$ cat src/rtl/serial_word_loader_pkg.sv
// Shared definitions for serial_word_loader: FSM state encodings and word-count width.
package serial_word_loader_pkg;

  typedef enum logic [1:0] {
    ST_IDLE   = 2'd0,
    ST_SHIFT  = 2'd1,
    ST_LOAD   = 2'd2,
    ST_PARITY = 2'd3
  } state_t;

  localparam int WCNT_W = 8;

endpackage

$ cat src/rtl/serial_word_loader_bit_counter.sv
// Bit counter for serial_word_loader: clear has priority over enable; terminal flags
// that the bit currently being accepted is the last data bit of the word.
module bit_counter #(
  parameter int WIDTH = 16,
  parameter int CNT_W = 5
) (
  input  logic clk,
  input  logic reset,
  input  logic clear,
  input  logic enable,
  output logic terminal
);

  logic [CNT_W-1:0] count;

  always_ff @(posedge clk) begin
    if (!reset) begin
      count <= '0;
    end else if (clear) begin
      count <= '0;
    end else if (enable) begin
      count <= count + CNT_W'(1);
    end
  end

  assign terminal = (count == CNT_W'(WIDTH - 1));

endmodule

$ cat src/rtl/serial_word_loader.sv
// MSB-first serial-to-parallel word loader feeding a register's load/d inputs.
// Optional even-parity check after each word is enabled with `define PARITY_CHECK_EN.
module serial_word_loader
  import serial_word_loader_pkg::*;
#(
  parameter int WIDTH = 16,
  parameter int CNT_W = 5
) (
  input  logic              clk,
  input  logic              reset,
  input  logic              start,
  input  logic              abort,
  input  logic              sin,
  input  logic              sin_valid,
  output logic              busy,
  output logic              load,
  output logic [WIDTH-1:0]  d,
  output logic              frame_err,
  output logic [WCNT_W-1:0] word_count
);

  state_t           state, state_next;
  logic [WIDTH-1:0] shreg;
  logic [WIDTH-1:0] word_next;
  logic [WIDTH-1:0] d_next;
  logic             terminal;
  logic             cnt_clear, cnt_en, shift_en;
  logic             load_next, d_en, wc_inc, busy_next;
`ifdef PARITY_CHECK_EN
  logic             ferr_next;
`endif

  assign word_next = {shreg[WIDTH-2:0], sin};

  bit_counter #(
    .WIDTH (WIDTH),
    .CNT_W (CNT_W)
  ) u_bit_counter (
    .clk      (clk),
    .reset    (reset),
    .clear    (cnt_clear),
    .enable   (cnt_en),
    .terminal (terminal)
  );

  always_ff @(posedge clk) begin
    if (!reset) begin
      state <= ST_IDLE;
    end else begin
      state <= state_next;
    end
  end

  always_comb begin
    state_next = state;
    cnt_clear  = 1'b0;
    cnt_en     = 1'b0;
    shift_en   = 1'b0;
    load_next  = 1'b0;
    d_en       = 1'b0;
    d_next     = word_next;
    wc_inc     = 1'b0;
`ifdef PARITY_CHECK_EN
    ferr_next  = 1'b0;
`endif
    case (state)
      ST_IDLE: begin
        if (start) begin
          state_next = ST_SHIFT;
          cnt_clear  = 1'b1;
        end
      end
      ST_SHIFT: begin
        if (abort) begin
          state_next = ST_IDLE;
        end else if (sin_valid) begin
          shift_en = 1'b1;
          cnt_en   = 1'b1;
          if (terminal) begin
`ifdef PARITY_CHECK_EN
            state_next = ST_PARITY;
`else
            state_next = ST_LOAD;
            load_next  = 1'b1;
            d_en       = 1'b1;
`endif
          end
        end
      end
      ST_LOAD: begin
        wc_inc = 1'b1;
        if (start) begin
          state_next = ST_SHIFT;
          cnt_clear  = 1'b1;
        end else begin
          state_next = ST_IDLE;
        end
      end
      ST_PARITY: begin
`ifdef PARITY_CHECK_EN
        // The full word is already in shreg; sin carries only the parity bit here.
        if (abort) begin
          state_next = ST_IDLE;
        end else if (sin_valid) begin
          if ((^shreg ^ sin) == 1'b0) begin
            state_next = ST_LOAD;
            load_next  = 1'b1;
            d_en       = 1'b1;
            d_next     = shreg;
          end else begin
            state_next = ST_IDLE;
            ferr_next  = 1'b1;
          end
        end
`else
        state_next = ST_IDLE;
`endif
      end
    endcase
    busy_next = (state_next == ST_SHIFT) || (state_next == ST_PARITY);
  end

  always_ff @(posedge clk) begin
    if (!reset) begin
      shreg      <= '0;
      d          <= '0;
      load       <= 1'b0;
      busy       <= 1'b0;
      word_count <= '0;
    end else begin
      load <= load_next;
      busy <= busy_next;
      if (shift_en) begin
        shreg <= word_next;
      end
      if (d_en) begin
        d <= d_next;
      end
      if (wc_inc) begin
        word_count <= word_count + WCNT_W'(1);
      end
    end
  end

`ifdef PARITY_CHECK_EN
  always_ff @(posedge clk) begin
    if (!reset) begin
      frame_err <= 1'b0;
    end else begin
      frame_err <= ferr_next;
    end
  end
`else
  assign frame_err = 1'b0;
`endif

endmodule

$ cat config.mk
export PLATFORM = asap7
export DESIGN_NAME = serial_word_loader
export DESIGN_NICKNAME = d
export VERILOG_FILES = /design/src/rtl/serial_word_loader_pkg.sv /design/src/rtl/serial_word_loader_bit_counter.sv /design/src/rtl/serial_word_loader.sv
export SDC_FILE = /design/constraint.sdc
export NUM_CORES = 1
export LEC_CHECK = 0
export ABC_AREA = 1
export BUFFER_PORTS_ARGS = -buffer_cell BUFx2_ASAP7_75t_R
export CAP_MARGIN = 20
export CORE_MARGIN = 3
export CORE_UTILIZATION = 55
export CORNER = WC
export DETAILED_ROUTE_END_ITERATION = 12
export PLACE_DENSITY = 0.76
export SLEW_MARGIN = 20
export SYNTH_ARGS = -nofsm -noshare
export SYNTH_HDL_FRONTEND = slang
export SYNTH_SLANG_ARGS = --single-unit
export TNS_END_PERCENT = 20
$ cat constraint.sdc
# times in ps, capacitances in fF
create_clock -name clk -period 670 [get_ports clk]
set_clock_uncertainty 15 [all_clocks]
set_input_delay 33.5 -clock clk [delete_from_list [all_inputs] [get_ports clk]]
set_output_delay 33.5 -clock clk [all_outputs]
set_load 2 [all_outputs]
=== Yosys cells after proc, flatten, opt, wreduce, memory -nomap -nowiden ===
Cells that the tools add are included.
Widths: inputs -> output; s select.

* $add $sub $neg: 2
* $mul: 0
* Divide/modulo/power cells: 0
* Magnitude comparators: 0
* Equal/unequal tests: 6
* Shift operators: 0
* Multiplexer cells: 16
* Bitwise logic cells: 1
* Reductions and logical operators: 4

{| class="wikitable"
|+ Operators by type and width
! cell !! count
|-
| $mux 1 || 11
|-
| $add 8x1->8 const B || 1
|-
| $mux 2 || 4
|-
| $pmux 2 s4 || 1
|-
| $eq 2x2->1 const B || 3
|-
| $add 5x1->5 const B || 1
|-
| $eq 5x4->1 const B || 1
|-
| $eq 2x1->1 const B || 2
|-
| $reduce_or 2->1 || 2
|-
| $logic_not 2->1 || 1
|-
| $logic_or 1x1->1 || 1
|-
| $not 1->1 || 1
|}

* Register bits after elaboration: 48
* Bits in latches: 0
* Bits in writable memories: 0
* Bits in read-only memories: 0
* Bits of input ports: 6
* Logic and storage cells: 36
* Memories: 0

=== Longest topological paths before layout ===
* Depth in word-level cells: 7
* Depth in mapped cells: 8
* Mapped depth without buffers: 7

=== Hierarchy ===
Synthesis repeated with hierarchy kept, for this count alone.

* Cells, all modules: 256
* Area, all modules: 31.770 µm²

{| class="wikitable"
|+ Modules (own cells, without submodules)
! module !! times used !! cells an instance !! area each (µm²) !! seq. area each (µm²)
|-
| serial_word_loader || 1 || 226 || 27.746 || 11.956
|-
| bit_counter || 1 || 30 || 4.024 || 1.458
|}

=== Worst setup path after synthesis ===
No wires, ideal clock.

* Path kind: register -> register
* Start: register u_bit_counter.count[0]
* End: register d[10]
* Setup time: 29.2 ps
* Arrival: 344.4 ps
* Data required time: 625.8 ps
* Slack: 281.4 ps
* Cell stages (with the launch flop): 9
* Buffers on the path: 1
* Clock period less this slack: 388.6 ps
* Path through: DFFHQNx1 > NOR2x1 > INVx1 > NOR3x1 > NAND2x1 > NOR2x2 > BUFx3 > AO21x1 > NOR2x1

* Cells in the longest elaborated chain, start to end: 5

{| class="wikitable"
|+ Ends and longest elaborated chain
! what !! RTL line !! source
|-
| start: declaration || serial_word_loader_bit_counter.sv:14 || <nowiki>logic [CNT_W-1:0] count;</nowiki>
|-
| start signal: assignment || serial_word_loader_bit_counter.sv:22 || <nowiki>count <= count + CNT_W'(1);</nowiki>
|-
| $eq 5x4->1 || serial_word_loader_bit_counter.sv:26 || <nowiki>assign terminal = (count == CNT_W'(WIDTH - 1));</nowiki>
|-
| $mux 1 || serial_word_loader.sv:79 || <nowiki>if (terminal) begin</nowiki>
|-
| $mux 1 || serial_word_loader.sv:76 || <nowiki>end else if (sin_valid) begin</nowiki>
|-
| $mux 1 || serial_word_loader.sv:74 || <nowiki>if (abort) begin</nowiki>
|-
| $mux 1 || -- ||
|-
| end signal: assignment || serial_word_loader.sv:137 || <nowiki>d <= d_next;</nowiki>
|-
| end: declaration || serial_word_loader.sv:17 || <nowiki>output logic [WIDTH-1:0] d,</nowiki>
|}

Every way passes these cells.
A chain may end at the register's enable or synchronous reset.

=== Worst setup path after layout ===
* Start: register state[0]
* End: register d[6]

* Cells in the longest elaborated chain, start to end: 2

{| class="wikitable"
|+ Ends and longest elaborated chain
! what !! RTL line !! source
|-
| start: declaration || serial_word_loader.sv:22 || <nowiki>state_t state, state_next;</nowiki>
|-
| start signal: assignment || serial_word_loader.sv:50 || <nowiki>state <= state_next;</nowiki>
|-
| $eq 2x1->1 || serial_word_loader.sv:66 || <nowiki>case (state)</nowiki>
|-
| $mux 1 || -- ||
|}

Every way passes these cells.

==> run metrics <==
post_cts resized 0; RSZ-0062 raised after global routing false; share of cells above drive strength 1 0.2201; Reg2Reg Launch Point state[0]; synthesized flop and latch total 46; # nets final 264; Synth Net Count 229; H-Tree Level Count 2; n_diodes 0; grt total ovfl 0; worst relative slew slack 0.2745; Worst Path Arrival 555 ps; max frequency 1965 MHz; fillers 265; starting DRC count in detailed routing 51; M4 Wirelength 47 µm; Pleak 388.2 nW; Skew-Pair Late Insertion Delay 83 ps; setup bufs post-CTS 0; final hold viol count 0; placed inst area 31.83 µm²; routed vias 1739; crit-path cells INVx3, AND3x2, NAND2x2, NOR2x2, AO21x1, NOR2x1; hold-fix buffers at CTS 7; Worst R2R End d[6]; clock slew at reported path FFs 65 ps; Cell Rows 25; peak supply drop 0.0008164 V; Max Cap Viol 0; Synth warnings 1; Die Area 175.5 µm²; via density per instance 5.628; critical path depth 6; CP bufs+invs 1; Worst path slowest cell NOR2x2; TritonCTS clock tree built; IO Count 33; WL M3 209 µm; min-delay src abort; WL/cell 1.515 µm; Cell Area, Synth 28.90 µm²; worst hold slack 10.19 ps; WL final 468 µm; final instance area 32.92 µm²; Clock Path Buffers 2; Die Width 13.25 µm; P&R area growth vs syn 13.92%; fin. max-slew vios 0; Total Power 101.3 µW; fraction of the yosys area taken by sequential cells 0.4642; Critical Path End Type register; largest net degree at the start of global routing 35; worst hold path endpoint state[0]; Tmin final 508.9 ps; Hold Path Stages 6; WS Path Type register to register; Yosys cell types 22; first-pass GRT wire length 783 µm; crit-path max FO 34; M2 wire length 195 µm; worst r2r path cells 6; Initial Util 0.5961; Required @ worst endpoint 716 ps; Final GP Congestion 0.5295; clk sink count 46; vias in the first global route 1717; Post-DP HPWL 355.9 µm; antenna viol nets, final 0; Die H 13.25 µm; Crit. Startpoint state[0]; CORE AREA 48.48 µm²; crit share post-route 0.7595; all-layer global routing usage 0.03353; Startpoint Class register; IO buf count 31; status completed; CTS Buf Count 5; drt first pass iters 2; Worst Max-Slew Pin Slew 232.2 ps; Post-Syn Area per Cell 0.1296 µm²; Syn Inst Count 223; R2R Setup Slk 161 ps; DRC errors left 0; post-route setup TNS 0 ps; clock root buffer BUFx2; Hold Path Class input pin to register; slowest stage delay, CP 133 ps; CP delay by family, top simple AND/OR/NAND/NOR gates; pwr dens 3077 nW/µm²; commonest non-fill, non-tap cells in the layout BUFx2 (46), DFFHQNx1 (46), INVx1 (34), NOR2x1 (30), AO21x1 (28); Setup violations, final 0
area by class of cell:
cell class                 instances  area [µm²]  area share
tap                               50       1.458     0.04429
clock buffer                       7      0.5103     0.01550
inverter                          36       1.633     0.04960
multi-input combinational        129       12.95      0.3933
sequential                        46       13.41      0.4074
clock inverter                     1     0.07290    0.002214
timing repair buffer              39       2.843     0.08636
tie                                1     0.04374    0.001329
synth_stat cells, drive strengths merged:
master  number  area [µm²]
AND2         2      0.1750
AND3         8      0.7144
AO21        28       2.449
AOI21       27       3.149
BUF         11      0.8602
DFFHQN      46       13.41
INV         36       1.633
NAND2       14       1.283
NAND3        3      0.4811
NOR2        31       2.770
NOR3         3      0.4811
OA21         2      0.2041
OA211        1      0.1166
OAI21        8      0.9331
OR3          1     0.08748
OR4          1      0.1021
TIELO        1     0.04374
power by group:
part           leakage, nW  switching (mW)  total, mW  internal (mW)
Sequential             117        0.000980     0.0659         0.0649
Combinational          264         0.00386    0.00725        0.00313
Clock                 7.66          0.0193     0.0281        0.00877
Total                  388          0.0242      0.101         0.0768
worst reg2reg max path: cells and delay by family (launching register included):
family | cells | stage delay [ps]
AO/OA/AOI/OAI | 1 | 73
buffers and inverters | 1 | 23
flip-flops | 1 | 115
AND/OR/NAND/NOR | 4 | 262
worst max-delay path by stage:
stage | to | slack (ps)
2_1_floorplan | d[10] | 281
3_3_place_gp | d[10] | 180
3_5_place_dp | d[6] | 175
4_1_cts | d[6] | 161
5_1_grt | d[6] | 137
6_report | d[6] | 161
state kept, by name, indices dropped and copies added (netlist names):
| name | cells |
|---|---|
| d | 16 |
| shreg | 15 |
| state | 2 |
| u_bit_counter.count | 5 |
| word_count | 8 |
cells by family (layout without fill, tap and decap cells):
| kind of cell | count (synthesis) | in the layout | synth area share |
|---|---|---|---|
| AO/OA/AOI/OAI | 66 | 66 | 0.2371 |
| AND/OR/NAND/NOR | 63 | 63 | 0.2109 |
| buffers and inverters | 47 | 83 | 0.08628 |
| flip-flops | 46 | 46 | 0.4642 |
| other | 1 | 1 | 0.001514 |
metrics by stage:
step | setup slack [ps] | instances | util
3_3_place_gp | 180.2 | 294 | 0.6565
2_1_floorplan | 281.4 | 223 | -
6_report | 161.1 | 309 | 0.6791
5_1_grt | 137.3 | 309 | 0.6791
4_1_cts | 161.3 | 309 | 0.6791
3_5_place_dp | 174.8 | 294 | 0.6565
per-layer routing:
layer	vias to the layer above	share of wire	GRT usage
M1	773	-	-
M2	892	0.42	0.07027
M3	53	0.45	0.06026
M4	21	0.10	0.02360
M5	0	0.034	0.01018
M6	0	0	0
M7	-	0	0
Power figures use the tool's default switching activity.
